`src/rtl/hilo_unit_pkg.sv`:
```
// Shared definitions for the HI/LO result stage: request encodings, FSM states
// and the default register width.
package hilo_unit_pkg;

  localparam int DATA_W_DEF = 32;

  typedef enum logic [1:0] {
    OP_DIV  = 2'b00,
    OP_MUL  = 2'b01,
    OP_MTHI = 2'b10,
    OP_MTLO = 2'b11
  } op_e;

  typedef enum logic [1:0] {
    S_IDLE     = 2'b00,
    S_DIV_WAIT = 2'b01,
    S_MUL_WAIT = 2'b10
  } state_e;

endpackage

```
`src/rtl/hilo_unit_settle_counter.sv`:
```
// Down-counter that times the settle window of the divider/multiplier paths.
// load takes priority over dec; the count stops at zero.
module hilo_unit_settle_counter #(
  parameter int CNT_W = 3
) (
  input  logic             clk,
  input  logic             rst_n,
  input  logic             load,
  input  logic [CNT_W-1:0] load_val,
  input  logic             dec,
  output logic             zero
);

  logic [CNT_W-1:0] count_q;
  logic [CNT_W-1:0] count_d;

  always_comb begin
    count_d = count_q;
    if (load) begin
      count_d = load_val;
    end else if (dec && (count_q != '0)) begin
      count_d = count_q - 1'b1;
    end
  end

  always_ff @(posedge clk or negedge rst_n) begin
    if (!rst_n) begin
      count_q <= '0;
    end else begin
      count_q <= count_d;
    end
  end

  assign zero = (count_q == '0);

endmodule

```
`src/rtl/hilo_unit.sv`:
```
// HI/LO result stage: latches operands for the external divider/multiplier,
// waits a fixed settle window, then captures the results into HI/LO.
module hilo_unit
  import hilo_unit_pkg::*;
#(
  parameter int DATA_W     = DATA_W_DEF,
  parameter int DIV_CYCLES = 4,
  parameter int MUL_CYCLES = 2
) (
  input  logic                clock,
  input  logic                clear,
  input  logic                start,
  input  logic [1:0]          op,
  input  logic [DATA_W-1:0]   src_a,
  input  logic [DATA_W-1:0]   src_b,
  output logic                ready,
  output logic                busy,
  output logic                done,
  output logic                div_by_zero,
  output logic [DATA_W-1:0]   op_a,
  output logic [DATA_W-1:0]   op_b,
  input  logic [DATA_W-1:0]   div_quotient,
  input  logic [DATA_W-1:0]   div_remainder,
  input  logic [2*DATA_W-1:0] mul_product,
  input  logic                rd_sel,
  output logic [DATA_W-1:0]   rd_data,
  output logic                rd_valid,
  output logic [1:0]          dbg_state
);

  localparam int MAX_CYCLES = (DIV_CYCLES > MUL_CYCLES) ? DIV_CYCLES : MUL_CYCLES;
  localparam int CNT_W      = $clog2(MAX_CYCLES) + 1;
  localparam logic [CNT_W-1:0] DIV_LOAD = CNT_W'(DIV_CYCLES - 1);
  localparam logic [CNT_W-1:0] MUL_LOAD = CNT_W'(MUL_CYCLES - 1);

  // Handshake: a request is taken on a rising edge with start=1 and ready=1;
  // done is high for the single cycle after HI/LO change; reads are valid
  // whenever busy=0.

  state_e              state_q, state_d;
  logic [DATA_W-1:0]   hi_q, hi_d;
  logic [DATA_W-1:0]   lo_q, lo_d;
  logic [DATA_W-1:0]   op_a_q, op_a_d;
  logic [DATA_W-1:0]   op_b_q, op_b_d;
  logic                done_q, done_d;
  logic                dbz_q, dbz_d;

  logic                cnt_load;
  logic [CNT_W-1:0]    cnt_load_val;
  logic                cnt_dec;
  logic                cnt_zero;

  hilo_unit_settle_counter #(
    .CNT_W (CNT_W)
  ) u_settle (
    .clk      (clock),
    .rst_n    (clear),
    .load     (cnt_load),
    .load_val (cnt_load_val),
    .dec      (cnt_dec),
    .zero     (cnt_zero)
  );

  always_comb begin
    state_d      = state_q;
    hi_d         = hi_q;
    lo_d         = lo_q;
    op_a_d       = op_a_q;
    op_b_d       = op_b_q;
    done_d       = 1'b0;
    dbz_d        = dbz_q;
    cnt_load     = 1'b0;
    cnt_load_val = '0;
    cnt_dec      = 1'b0;

    case (state_q)
      S_IDLE: begin
        if (start) begin
          dbz_d = 1'b0;
          case (op_e'(op))
            OP_DIV: begin
              op_a_d       = src_a;
              op_b_d       = src_b;
              cnt_load     = 1'b1;
              cnt_load_val = DIV_LOAD;
              dbz_d        = (src_b == '0);
              state_d      = S_DIV_WAIT;
            end
            OP_MUL: begin
              op_a_d       = src_a;
              op_b_d       = src_b;
              cnt_load     = 1'b1;
              cnt_load_val = MUL_LOAD;
              state_d      = S_MUL_WAIT;
            end
            OP_MTHI: begin
              hi_d   = src_a;
              done_d = 1'b1;
            end
            OP_MTLO: begin
              lo_d   = src_a;
              done_d = 1'b1;
            end
            default: ;
          endcase
        end
      end
      S_DIV_WAIT: begin
        // Divider output is taken verbatim, including its divide-by-zero value.
        if (cnt_zero) begin
          lo_d    = div_quotient;
          hi_d    = div_remainder;
          done_d  = 1'b1;
          state_d = S_IDLE;
        end else begin
          cnt_dec = 1'b1;
        end
      end
      S_MUL_WAIT: begin
        if (cnt_zero) begin
          hi_d    = mul_product[2*DATA_W-1:DATA_W];
          lo_d    = mul_product[DATA_W-1:0];
          done_d  = 1'b1;
          state_d = S_IDLE;
        end else begin
          cnt_dec = 1'b1;
        end
      end
      default: begin
        state_d = S_IDLE;
      end
    endcase
  end

  always_ff @(posedge clock or negedge clear) begin
    if (!clear) begin
      state_q <= S_IDLE;
      hi_q    <= '0;
      lo_q    <= '0;
      op_a_q  <= '0;
      op_b_q  <= '0;
      done_q  <= 1'b0;
      dbz_q   <= 1'b0;
    end else begin
      state_q <= state_d;
      hi_q    <= hi_d;
      lo_q    <= lo_d;
      op_a_q  <= op_a_d;
      op_b_q  <= op_b_d;
      done_q  <= done_d;
      dbz_q   <= dbz_d;
    end
  end

  assign ready       = (state_q == S_IDLE);
  assign busy        = (state_q == S_DIV_WAIT) || (state_q == S_MUL_WAIT);
  assign rd_valid    = !busy;
  assign done        = done_q;
  assign div_by_zero = dbz_q;
  assign op_a        = op_a_q;
  assign op_b        = op_b_q;
  assign rd_data     = rd_sel ? hi_q : lo_q;
  assign dbg_state   = state_q;

endmodule

```
`config.mk`:
```
export PLATFORM = asap7
export DESIGN_NAME = hilo_unit
export DESIGN_NICKNAME = d
export VERILOG_FILES = /design/src/rtl/hilo_unit_pkg.sv /design/src/rtl/hilo_unit_settle_counter.sv /design/src/rtl/hilo_unit.sv
export SDC_FILE = /design/constraint.sdc
export NUM_CORES = 1
export LEC_CHECK = 0
export ABC_CLOCK_PERIOD_IN_PS = 825
export BUFFER_PORTS_ARGS = -buffer_cell BUFx2_ASAP7_75t_R
export CAP_MARGIN = 25
export CORE_ASPECT_RATIO = 1.4
export CORE_MARGIN = 1.2
export CORE_UTILIZATION = 58
export CORNER = WC
export CTS_BUF_LIST = BUFx2_ASAP7_75t_R
export DETAILED_ROUTE_END_ITERATION = 10
export GPL_ROUTABILITY_DRIVEN = 0
export GPL_TIMING_DRIVEN = 0
export PLACE_DENSITY_LB_ADDON = 0.1
export SKIP_CTS_REPAIR_TIMING = 1
export SKIP_LAST_GASP = 1
export SYNTH_ARGS = -nofsm -noshare
export SYNTH_HDL_FRONTEND = slang
export SYNTH_SLANG_ARGS = --single-unit
export TNS_END_PERCENT = 100
```
`constraint.sdc`:
```
# times in ps, capacitances in fF
create_clock -name clock -period 825 [get_ports clock]
set_clock_uncertainty 10 [all_clocks]
set_input_delay 41.25 -clock clock [delete_from_list [all_inputs] [get_ports clock]]
set_output_delay 41.25 -clock clock [all_outputs]
set_load 3 [all_outputs]
```
`asap7_excerpts/config.mk`:
```
# Excerpt of asap7/config.mk
# A value set with ?= is a default, which the design's own settings replace.
export DONT_USE_CELLS          = *x1p*_ASAP7* *xp*_ASAP7*
export DONT_USE_CELLS          += SDF* ICG*
export PLACE_DENSITY ?= 0.60
export MIN_ROUTING_LAYER       ?= M2
export MIN_CLK_ROUTING_LAYER   ?= M4
export MAX_ROUTING_LAYER       ?= M7
```
`asap7_excerpts/tech.lef`:
```
# Excerpt of asap7/lef/asap7_tech_1x_201209.lef
LAYER M1
  TYPE ROUTING ;
  DIRECTION VERTICAL ;
  PITCH 0.036 ;
  WIDTH 0.018 ;
END M1
LAYER M2
  TYPE ROUTING ;
  DIRECTION HORIZONTAL ;
  WIDTH 0.018 ;
  PITCH 0.045 0.036 ;
END M2
LAYER M3
  TYPE ROUTING ;
  DIRECTION VERTICAL ;
  PITCH 0.036 ;
  WIDTH 0.018 ;
END M3
LAYER M4
  TYPE ROUTING ;
  DIRECTION HORIZONTAL ;
  PITCH 0.048 ;
  WIDTH 0.024 ;
END M4
LAYER M5
  TYPE ROUTING ;
  DIRECTION VERTICAL ;
  PITCH 0.048 ;
  WIDTH 0.024 ;
END M5
LAYER M6
  TYPE ROUTING ;
  DIRECTION HORIZONTAL ;
  PITCH 0.064 ;
  WIDTH 0.032 ;
END M6
LAYER M7
  TYPE ROUTING ;
  DIRECTION VERTICAL ;
  PITCH 0.064 ;
  WIDTH 0.032 ;
  TYPE ROUTING ;
  DIRECTION VERTICAL ;
END M7
# Excerpt of asap7/lef/asap7sc7p5t_28_R_1x_220121a.lef
SITE asap7sc7p5t
  CLASS CORE ;
  SIZE 0.054 BY 0.270 ;
END asap7sc7p5t
```
`asap7_excerpts/setRC.tcl`:
```
# Excerpt of asap7/setRC.tcl
# Resistance in kohm and capacitance in fF, per um of wire. Final timing uses extracted values instead.
set_layer_rc -layer M2 -resistance 4.62311E-02 -capacitance 1.84542E-01
set_layer_rc -layer M3 -resistance 3.63251E-02 -capacitance 1.53955E-01
set_layer_rc -layer M4 -resistance 2.03083E-02 -capacitance 1.89434E-01
set_layer_rc -layer M5 -resistance 1.93005E-02 -capacitance 1.71593E-01
set_layer_rc -layer M6 -resistance 1.18619E-02 -capacitance 1.76146E-01
set_layer_rc -layer M7 -resistance 1.25311E-02 -capacitance 1.47030E-01
set_wire_rc -signal -resistance 3.23151E-02 -capacitance 1.73323E-01
set_wire_rc -clock -resistance 5.13971E-02 -capacitance 1.44549E-01
```
`asap7_excerpts/cells.lib`:
```
/* Parts of the Liberty data used for synthesis and timing (excerpt, values as in the source).
   Cells: for some kinds of gate, the type with the most instances after synthesis of run 1. Some
   cells of the worst setup path after synthesis of run 1 are included. Delay tables are given for
   some arcs of that path. Units and nominal conditions, the same in each file, are given once.
   Everything else is left out. */
/* asap7/lib/NLDM/asap7sc7p5t_INVBUF_RVT_SS_nldm_220122.lib.gz */
library (asap7sc7p5t_INVBUF_RVT_SS_nldm_211120) {
  delay_model : table_lookup;
  capacitive_load_unit (1,ff);
  leakage_power_unit : "1pW";
  time_unit : "1ps";
  voltage_unit : "1V";
  input_threshold_pct_fall : 50;
  input_threshold_pct_rise : 50;
  nom_temperature : 100;
  nom_voltage : 0.63;
  output_threshold_pct_fall : 50;
  output_threshold_pct_rise : 50;
  slew_lower_threshold_pct_fall : 10;
  slew_lower_threshold_pct_rise : 10;
  slew_upper_threshold_pct_fall : 90;
  slew_upper_threshold_pct_rise : 90;
  operating_conditions (PVT_0P63V_100C) {
    process : 1;
    temperature : 100;
    voltage : 0.63;
  }
  lu_table_template (delay_template_7x7_x1) {
    variable_1 : input_net_transition;
    variable_2 : total_output_net_capacitance;
  }
  cell (BUFx4f_ASAP7_75t_R) {
    area : 0.11664;
    pin (Y) {
      direction : output;
      function : "A";
      timing () {
        related_pin : "A";
        timing_sense : positive_unate;
        timing_type : combinational;
        cell_fall (delay_template_7x7_x1) {
          index_1 ("5, 10, 20, 40, 80, 160, 320");
          index_2 ("2.88, 5.76, 11.52, 23.04, 46.08, 92.16, 184.32");
          values ( \
            "26.1504, 30.6915, 38.5073, 52.9436, 81.122, 137.164, 249.021", \
            "27.8293, 32.3854, 40.1994, 54.6388, 82.803, 138.869, 250.723", \
            "31.4615, 36.0107, 43.8242, 58.2815, 86.4843, 142.525, 254.375", \
            "38.3985, 42.9951, 50.8029, 65.0973, 93.2747, 149.293, 261.172", \
            "48.8847, 53.7715, 61.8424, 76.4233, 104.356, 160.37, 272.261", \
            "62.7543, 67.9813, 76.5821, 91.3971, 119.476, 175.221, 286.27", \
            "80.4485, 86.4202, 95.6443, 110.902, 139.19, 195.069, 306.917" \
          );
        }
      }
    }
    pin (A) {
      direction : input;
      capacitance : 0.948612;
    }
  }
  cell (INVx1_ASAP7_75t_R) {
    area : 0.04374;
    leakage_power () {
      value : 707.158;
    }
    pin (Y) {
      direction : output;
      function : "!A";
    }
    pin (A) {
      direction : input;
      capacitance : 0.578766;
    }
  }
}
/* asap7/lib/NLDM/asap7sc7p5t_OA_RVT_SS_nldm_211120.lib.gz */
library (asap7sc7p5t_OA_RVT_SS_nldm_211120) {
  cell (OA211x2_ASAP7_75t_R) {
    area : 0.11664;
    leakage_power () {
      value : 2244.72;
    }
    pin (Y) {
      direction : output;
      function : "(A1 * B * C) + (A2 * B * C)";
    }
    pin (A1) {
      direction : input;
      capacitance : 0.452518;
    }
    pin (A2) {
      direction : input;
      capacitance : 0.481403;
    }
    pin (B) {
      direction : input;
      capacitance : 0.364942;
    }
    pin (C) {
      direction : input;
      capacitance : 0.375156;
    }
  }
}
/* asap7/lib/NLDM/asap7sc7p5t_SEQ_RVT_SS_nldm_220123.lib */
library (asap7sc7p5t_SEQ_RVT_SS_nldm_220123) {
  cell (DFFASRHQNx1_ASAP7_75t_R) {
    area : 0.37908;
    leakage_power () {
      value : 4004.39;
    }
    pin (QN) {
      direction : output;
      function : "IQN";
    }
    pin (CLK) {
      direction : input;
      capacitance : 0.433982;
    }
    pin (D) {
      direction : input;
      capacitance : 0.527811;
    }
    pin (RESETN) {
      direction : input;
      capacitance : 0.704025;
    }
    pin (SETN) {
      direction : input;
      capacitance : 1.02641;
    }
    ff (IQN,IQNN) {
      clear : "!SETN";
      clocked_on : "CLK";
      next_state : "!D";
      preset : "!RESETN";
    }
  }
}
/* asap7/lib/NLDM/asap7sc7p5t_SIMPLE_RVT_SS_nldm_211120.lib.gz */
library (asap7sc7p5t_SIMPLE_RVT_SS_nldm_211120) {
  lu_table_template (delay_template_7x7_x1) {
    variable_1 : input_net_transition;
    variable_2 : total_output_net_capacitance;
  }
  cell (OR2x2_ASAP7_75t_R) {
    area : 0.08748;
    leakage_power () {
      value : 1874.86;
    }
    pin (Y) {
      direction : output;
      function : "(A) + (B)";
    }
    pin (A) {
      direction : input;
      capacitance : 0.473034;
    }
    pin (B) {
      direction : input;
      capacitance : 0.486821;
    }
  }
  cell (OR4x1_ASAP7_75t_R) {
    area : 0.10206;
    pin (Y) {
      direction : output;
      function : "(A) + (B) + (C) + (D)";
      timing () {
        related_pin : "B";
        timing_sense : positive_unate;
        timing_type : combinational;
        cell_rise (delay_template_7x7_x1) {
          index_1 ("5, 10, 20, 40, 80, 160, 320");
          index_2 ("0.72, 1.44, 2.88, 5.76, 11.52, 23.04, 46.08");
          values ( \
            "20.0216, 24.9385, 34.3517, 52.8685, 89.7356, 163.35, 310.469", \
            "21.9268, 26.8445, 36.2626, 54.8241, 91.6971, 165.299, 312.432", \
            "25.4623, 30.3691, 39.8388, 58.3884, 95.2756, 168.893, 316.019", \
            "31.4516, 36.4001, 45.8777, 64.429, 101.349, 174.972, 322.105", \
            "39.4617, 44.4662, 53.9422, 72.6736, 109.585, 183.212, 330.35", \
            "50.1091, 55.348, 64.8608, 83.493, 120.551, 194.337, 341.504", \
            "63.4238, 69.2482, 79.0631, 97.48, 134.51, 208.319, 355.553" \
          );
        }
      }
    }
    pin (A) {
      direction : input;
      capacitance : 0.553988;
    }
    pin (B) {
      direction : input;
      capacitance : 0.50988;
    }
    pin (C) {
      direction : input;
      capacitance : 0.505853;
    }
    pin (D) {
      direction : input;
      capacitance : 0.524946;
    }
  }
}
```
# [The excerpt's cells in the synthesized netlist of run 1]
[synth_cells_by_type] cell_type="INVx1" n=136 area_um2=5.949
[synth_cells_by_type] cell_type="DFFASRHQNx1" n=135 area_um2=51.176
[synth_cells_by_type] cell_type="OA211x2" n=128 area_um2=14.930
[synth_cells_by_type] cell_type="OR2x2" n=96 area_um2=8.398
[synth_cells_by_type] cell_type="OR4x1" n=39 area_um2=3.980
[synth_cells_by_type] cell_type="BUFx4f" n=1 area_um2=0.117
[synth_cells_by_type] cell_type="types not in the excerpt (23)" n=400 area_um2=36.669
[synth_cells_by_type] cell_type="total" n=935 area_um2=121.218

# [Worst setup path after synthesis of run 1, arc by arc]
# Ideal clock, no wire load.
[synth_path_start] path_type="register to register" launch_clock_arrival_ps=0.0
[synth_path_arcs] cell_type="DFFASRHQNx1" pins="CLK to QN" edges="rise to fall" in_slew_ps=0.0 load_fF=2.93 cell_delay_ps=102.4
[synth_path_arcs] cell_type="BUFx6f" pins="A to Y" edges="fall to fall" in_slew_ps=60.5 load_fF=6.11 cell_delay_ps=44.8
[synth_path_arcs] cell_type="BUFx4f" pins="A to Y" edges="fall to fall" in_slew_ps=19.4 load_fF=5.27 cell_delay_ps=35.0
[synth_path_arcs] cell_type="AND3x1" pins="B to Y" edges="fall to fall" in_slew_ps=20.5 load_fF=0.90 cell_delay_ps=27.8
[synth_path_arcs] cell_type="AOI22x1" pins="B1 to Y" edges="fall to rise" in_slew_ps=14.2 load_fF=6.30 cell_delay_ps=56.2
[synth_path_arcs] cell_type="BUFx6f" pins="A to Y" edges="rise to rise" in_slew_ps=106.3 load_fF=5.03 cell_delay_ps=49.3
[synth_path_arcs] cell_type="OR4x1" pins="B to Y" edges="rise to rise" in_slew_ps=21.7 load_fF=0.53 cell_delay_ps=24.7
[synth_path_arcs] cell_type="OA21x2" pins="B to Y" edges="rise to rise" in_slew_ps=13.8 load_fF=0.53 cell_delay_ps=30.0
[synth_capture] t_arrival_ps=370.2 required_time_ps=780.8 path_slack_ps=410.6

==> reports/metrics.yaml, run 1 <==
route:
  drc: 0
  detail-route-antenna-nets: 0
  routed_wl_um: 4482
  first_pass_iters: 4
  vias: 13066
  vias_per_cell: 7.283
  drt_iter0_markers: 311
  wl_per_cell_um: 2.498
layout:
  regArea_um2: 51.18
  drive_above_1_share: 0.6407
  multi_input_area_um2: 57.59
  final_cell_mix: "BUFx2, INVx1, DFFASRHQNx1, TIEHIx1, OA211x2"
  n_fill_cell: 820
  final_nets: 1856
  layout.cells.non_filler: 1794
  layout_commonest_cell: "BUFx2"
  final_core_util: 0.8622
  area_growth_pct: 44.67
  diodes: 0
placement:
  dp_hpwl_um: 2820
  port_buffers: 299
  dp_cells: 1494
timing:
  setup_viol: 0
  tns_ps: 0
  worst_slew_pin_slew_ps: 154.6
  fin_crit_sh: 0.6410
  rsz0062_at_grt: "false"
  fmax_ghz: 1.891
  finalHoldViolations: 0
  slew-limit-headroom: 0.5170
  fin_crit_ps: 528.8
  finalMaxSlewViolations: 0
die:
  fp-row-count: 62
  initial_core_util: 0.5960
  io_pins: 301
  fp.coreArea_um2: 203.4
  die_w_um: 14.62
  die-area_um2: 285.1
  die_h_um: 19.51
power:
  total_power_w: 0.0009456
  combPwrFrac: 0.599
  p_per_area_nw_per_um2: 5392
  power.leakage_nw: 1954
  peakVddDrop_mv: 2.403
  netSwitchingFraction: 0.3962
  netSwitchingPower_w: 0.0003746
  internal_power_w: 0.0005690
  clock_power_share: 0.086
  power_frac_seq: 0.316
grt:
  grt_first_pass_wirelength_um: 5433
  grt_use_m4: 0.05918
  grt_pass1_vias: 10371
  grtUsageTotal: 0.1522
  grt_max_degree: 55
  overflow: 0
  m2_usage: 0.3054
  m3_usage: 0.3046
  busiest_layer: "M2"
worst_setup_path:
  crit_path_max_fanout: 10
  start_kind: "register"
  path_class: "register to primary output"
  arrival_ps: 478
  worstPathRequired_ps: 774
  endpoint_kind: "primary output"
run_status:
  status: "completed"
clocking:
  numCtsBuffers: 17
  h-tree-depth: 4
  cts_sinks: 135
  cts.clk_slew.worst_paths_ps: 57
  clk_latency_ps: 133
  root_buffer: "BUFx2"
  cts_buffer_depth: 2
  cts_tree: "done"
flow_run:
  drv_cap: 0
worst_hold_path:
  worstHoldPathType: "input port to register"
synth:
  ys.flop_type: "DFFASRHQNx1"
  netlist_area_um2: 121.2
  postSynthCellCount: 935
  yosys_warnings: 1
  ys_seq_area_frac: 0.4222
  ys_types: 29
  async_flop_share: 1.000
  synth-seq-cells: 135
  syn_avg_cell_area_um2: 0.1296
-- power groups by stage --
stage / clock, W / combinational, W / sequential (W)
after floorplan: 0 / 0.000397 / 0.000295
after global placement: 0 / 0.000519 / 0.000299
after detailed placement: 0 / 0.000525 / 0.000300
after CTS: 0.0000788 / 0.000528 / 0.000295
after global routing: 0.0000838 / 0.000583 / 0.000302
final: 0.0000809 / 0.000566 / 0.000299
-- critical path, stage by stage, from the launching register on --
cell and delay, ps:
DFFASRHQNx1 104, BUFx6f 38, INVx1 32, BUFx2 59, BUFx2 61, BUFx2 49
-- worst paths after layout --
check                      depth (start not counted)  slack, ps          from           end
max                                                5        296  dbg_state[1]  dbg_state[1]
min reg2reg                                        2         91      op_a[10]      op_a[10]
max in group asynchronous                          8        649         clear      op_a[18]
min                                                5         12     src_a[22]      op_a[22]
min in group asynchronous                          7         23         clear      op_a[16]
max reg2reg                                        7        348  dbg_state[0]      hi_q[22]
-- per-layer routing --
layer | share of wire | up-vias | routed length [um]
M7 | 0 | - | 0
M6 | 0 | 0 | 0
M5 | 0.082 | 0 | 367
M4 | 0.16 | 298 | 719
M3 | 0.50 | 1687 | 2241
M2 | 0.26 | 6606 | 1154
M1 | - | 4475 | -
-- metrics by stage --
step           instance area (um2)  hold WS, ps  worst slack, ps
3_5_place_dp                 153.4        40.87            372.1
6_report                     175.4        12.45            296.2
5_1_grt                      175.4        2.293            281.9
3_3_place_gp                 152.5        62.51            349.6
2_1_floorplan                127.1        3.002            410.6
4_1_cts                      155.7       -114.2            299.2
-- logic make-up (layout without fill, tap and decap cells) --
| group | count (synthesis) | after routing | share of synthesized area |
|---|---|---|---|
| AND/OR/NAND/NOR | 284 | 284 | 0.2125 |
| buffers and inverters | 215 | 816 | 0.1024 |
| flip-flops | 135 | 135 | 0.4222 |
| other | 1 | 135 | 0.0003608 |
| AO/OA/AOI/OAI | 299 | 299 | 0.2612 |
| XOR/XNOR | 1 | 1 | 0.001323 |
-- final cells by class --
| class | count | share of cell area |
|---|---|---|
| Tap cell | 124 | 0.02062 |
| Sequential cell | 135 | 0.2918 |
| Timing Repair Buffer | 570 | 0.2419 |
| Clock buffer | 21 | 0.008730 |
| Multi-Input combinational cell | 584 | 0.3284 |
| Clock inverter | 10 | 0.004074 |
| Tie cell | 135 | 0.03367 |
| Buffer | 78 | 0.03650 |
| Inverter | 137 | 0.03425 |
-- Yosys cell counts (2+ instances only) --
| cell type | number | share of area |
|---|---|---|
| AND2x2 | 66 | 0.048 |
| AND3x1 | 4 | 0.0029 |
| AO21x1 | 67 | 0.048 |
| AO32x1 | 2 | 0.0019 |
| BUFx2 | 63 | 0.038 |
| BUFx3 | 6 | 0.0043 |
| BUFx6f | 8 | 0.0096 |
| DFFASRHQNx1 | 135 | 0.42 |
| INVx1 | 136 | 0.049 |
| NAND2x1 | 33 | 0.024 |
| NAND3x1 | 2 | 0.0026 |
| NOR2x1 | 3 | 0.0022 |
| OA211x2 | 128 | 0.12 |
| OA21x2 | 96 | 0.081 |
| OAI21x1 | 2 | 0.0019 |
| OR2x2 | 96 | 0.069 |
| OR3x1 | 36 | 0.026 |
| OR4x1 | 39 | 0.033 |
| OR5x1 | 3 | 0.0029 |
-- flip-flops by register name, indices dropped and copies added, names as in the netlist --
signal / cells
dbg_state: 2
div_by_zero: 1
done: 1
lo_q: 32
u_settle.count_q: 3
hi_q: 32
op_a: 32
op_b: 32
Note: power is estimated with default switching activity, not from simulation.
==> run 2: changes to the inputs <==
--- a/config.mk
+++ b/config.mk
@@ -5,12 +5,13 @@
 export SDC_FILE = /design/constraint.sdc
 export NUM_CORES = 1
 export LEC_CHECK = 0
-export ABC_CLOCK_PERIOD_IN_PS = 825
+export ABC_AREA = 1
+export ABC_CLOCK_PERIOD_IN_PS = 505
 export BUFFER_PORTS_ARGS = -buffer_cell BUFx2_ASAP7_75t_R
 export CAP_MARGIN = 25
 export CORE_ASPECT_RATIO = 1.4
 export CORE_MARGIN = 1.2
-export CORE_UTILIZATION = 58
+export CORE_UTILIZATION = 54
 export CORNER = WC
 export CTS_BUF_LIST = BUFx2_ASAP7_75t_R
 export DETAILED_ROUTE_END_ITERATION = 10
==> constraint.sdc (replaced) <==
# times in ps, capacitances in fF
create_clock -name clock -period 505 [get_ports clock]
set_clock_uncertainty 10 [all_clocks]
set_input_delay 25.25 -clock clock [delete_from_list [all_inputs] [get_ports clock]]
set_output_delay 25.25 -clock clock [all_outputs]
set_load 3 [all_outputs]
==> run 2 against run 1 <==
Net effect: the flow now finishes with violations (hold timing); sequential share of layout area shrank 0.74 points; via count shrank 11%; combinational power up 130%; critical path type is now register to register.
==> reports/metrics.yaml, run 2 <==
timing:
  fmax_ghz: 2.036
  fin_crit_ps: 491.1
  slew-limit-headroom: 0.4812  # -0.03580
  finalHoldViolations: 94  # +94
  setup_viol: 0  # unchanged
  fin_crit_sh: 0.9724
  finalHoldWorstSlack_ps: -64.74  # -77.19 ps
  rsz0062_at_grt: "false"
  worst_slew_pin_slew_ps: 166.0  # +11.46 ps
  finalMaxSlewViolations: 0  # unchanged
synth:
  ys_types: 27  # -6.9%
  ys.flop_type: "DFFASRHQNx1"
  yosys_warnings: 1  # unchanged
  yosys-top-cells-area: "DFFASRHQNx1, OAI21x1, AOI22x1"
  synth-seq-cells: 135  # unchanged
  syn_avg_cell_area_um2: 0.1331  # +2.6%
  netlist_area_um2: 122.4  # +0.99%
  postSynthCellCount: 920  # -1.6%
  ys_seq_area_frac: 0.4181  # -0.004123
  synth_top_area_frac: 0.4181  # -0.004123
  yosysTopAreaCell: "DFFASRHQNx1"
  synth_common_cells: "INVx1, DFFASRHQNx1, AO21x1"
  synth_most_common_cell: "INVx1"
  async_flop_share: 1.000  # unchanged
die:
  die_w_um: 15.12  # +3.5%
  io_pins: 301  # unchanged
  fp-row-count: 65  # +4.8%
  die_h_um: 20.21  # +3.6%
  fp.coreArea_um2: 221.8  # +9.0%
  die-area_um2: 305.7  # +7.2%
  initial_core_util: 0.5520  # -0.04398
layout:
  layout_commonest_cell: "BUFx2"
  drive_above_1_share: 0.4641  # -0.1766
  final_core_util: 0.8114  # -0.05078
  area_growth_pct: 47.00
  final_nets: 1883  # +1.5%
  diodes: 0  # unchanged
  final_cell_mix: "BUFx2, INVx1, DFFASRHQNx1, TIEHIx1, AO21x1"
worst_hold_path:
  worstHoldPathType: "input port to register"
route:
  vias: 11618  # -11%
  first_pass_iters: 4  # unchanged
  drt_iter0_markers: 241  # -23%
  vias_per_cell: 6.356  # -13%
  wl_m3_um: 1894  # -15%
  detail-route-antenna-nets: 0  # unchanged
  routed_wl_um: 3697  # -18%
  drc: 0  # unchanged
  wl_m4_um: 486  # -32%
  wl_per_cell_um: 2.022  # -19%
  wl_m2_um: 1084  # -6.1%
clocking:
  cts_sinks: 135  # unchanged
  cts_tree: "done"
  h-tree-depth: 4  # unchanged
  numCtsBuffers: 17  # unchanged
  clk_latency_ps: 129  # -4 ps
  cts_buffer_depth: 2  # unchanged
  root_buffer: "BUFx2"
  cts.clk_slew.worst_paths_ps: 58  # about the same
worst_setup_path:
  cp-startpoint: "dbg_state[0]"
  critPathBufInv: 4  # -1
  worst_path_max_delay_cell: "DFFASRHQNx1"
  reg2reg_depth: 9  # +2
  arrival_ps: 584  # +107 ps
  endpoint_kind: "register"
  r2r_end: "hi_q[23]"
  r2r_start: "dbg_state[0]"
  setup.worst_path.end: "hi_q[23]"
  regToRegSetupSlack_ps: 14  # -335 ps
  worstPathRequired_ps: 598  # -176 ps
  crit_path_max_fanout: 10  # unchanged
  critPathTopFamily: "buffers and inverters"
  path_class: "register to register"
  cp_num_cells: 9  # +4
  cp_common_cell: "BUFx6f"
  start_kind: "register"
  max_stage_delay_ps: 105  # about the same
  crit_chain: "BUFx6f, XOR2x2, INVx4, NOR2x2, OAI21x1, BUFx6f, NAND2x1, NAND2x2, BUFx2"
grt:
  grt_pass1_vias: 9514  # -8.3%
  grtUsageTotal: 0.1231  # -0.02914
  overflow: 0  # unchanged
  grt_max_degree: 55  # unchanged
  grt_first_pass_wirelength_um: 4750  # -13%
run_status:
  status: "finished, violations left"
  violations: "hold timing"
power:
  total_power_w: 0.001909  # +100%
  power.leakage_nw: 1800  # -7.9%
  peakVddDrop_mv: 3.842  # +60%
  p_per_area_nw_per_um2: 10610  # +97%
placement:
  port_buffers: 299  # unchanged
  dp_hpwl_um: 2495  # -12%
flow_run:
  drv_cap: 0  # unchanged
-- run 2: through the flow --
step	cell area (um2)	TNS, ps	std cells	hold slack (ps)	setup slack (ps)
after global routing	179.9	0	1828	-74.35	1.911
after global placement	153.9	0	1483	61.42	36.77
after CTS	157.0	-57.94	1517	-121.8	-57.94
final	179.9	0	1828	-64.74	13.93
after detailed placement	154.7	0	1485	32.34	42.64
after floorplan	128.3	0	1054	-13.00	88.09
-- run 2: worst reg2reg max path, stage by stage (launching register included) --
cell,delay (ps)
DFFASRHQNx1,105
BUFx6f,43
XOR2x2,69
INVx4,32
NOR2x2,23
OAI21x1,55
BUFx6f,54
NAND2x1,29
NAND2x2,19
BUFx2,26
-- run 2: final cells by class --
class,count,area (um2)
Fill cell,1033,41.82
Clock inverter,10,0.6998
Inverter,172,7.640
Clock buffer,22,1.604
Sequential cell,135,51.18
Multi-Input combinational cell,553,58.35
Buffer,58,5.307
Tie cell,135,5.905
Timing Repair Buffer,613,45.48
Tap cell,130,3.791
-- run 2: worst min-delay path by stage --
stage                    start      endpoint  slack, ps  cells after the start
2_1_floorplan            clear  dbg_state[0]        -13                      0
3_3_place_gp             op[1]          done         61                      2
3_5_place_dp             clear      hi_q[18]         32                      1
4_1_cts                  clear      hi_q[18]       -122                      1
5_1_grt        mul_product[45]      hi_q[13]        -74                      5
6_report       mul_product[46]      hi_q[14]        -65                      5
-- run 2: logic make-up (layout without fill, tap and decap cells) --
group / after synthesis / count (layout) / synth area share
compound gates: 297 / 297 / 0.2705
simple gates: 254 / 254 / 0.2035
buf+inv: 231 / 875 / 0.1049
flops: 135 / 135 / 0.4181
xor+xnor: 2 / 2 / 0.002620
other cells: 1 / 135 / 0.0003573
-- run 2: routing by layer --
layer,GRT usage,share of wire,up-vias
M3,0.2532,0.51,981
M7,0,0,-
M6,0,0,0
M5,0.05168,0.062,0
M4,0.04938,0.13,213
M1,-,-,4335
M2,0.2484,0.29,6089
-- run 2: power by group --
group	switching [W]	leakage [nW]	internal, W
clock network	0.0000908	30.6	0.0000399
registers	0.0000482	306	0.000410
logic	0.000744	1460	0.000574
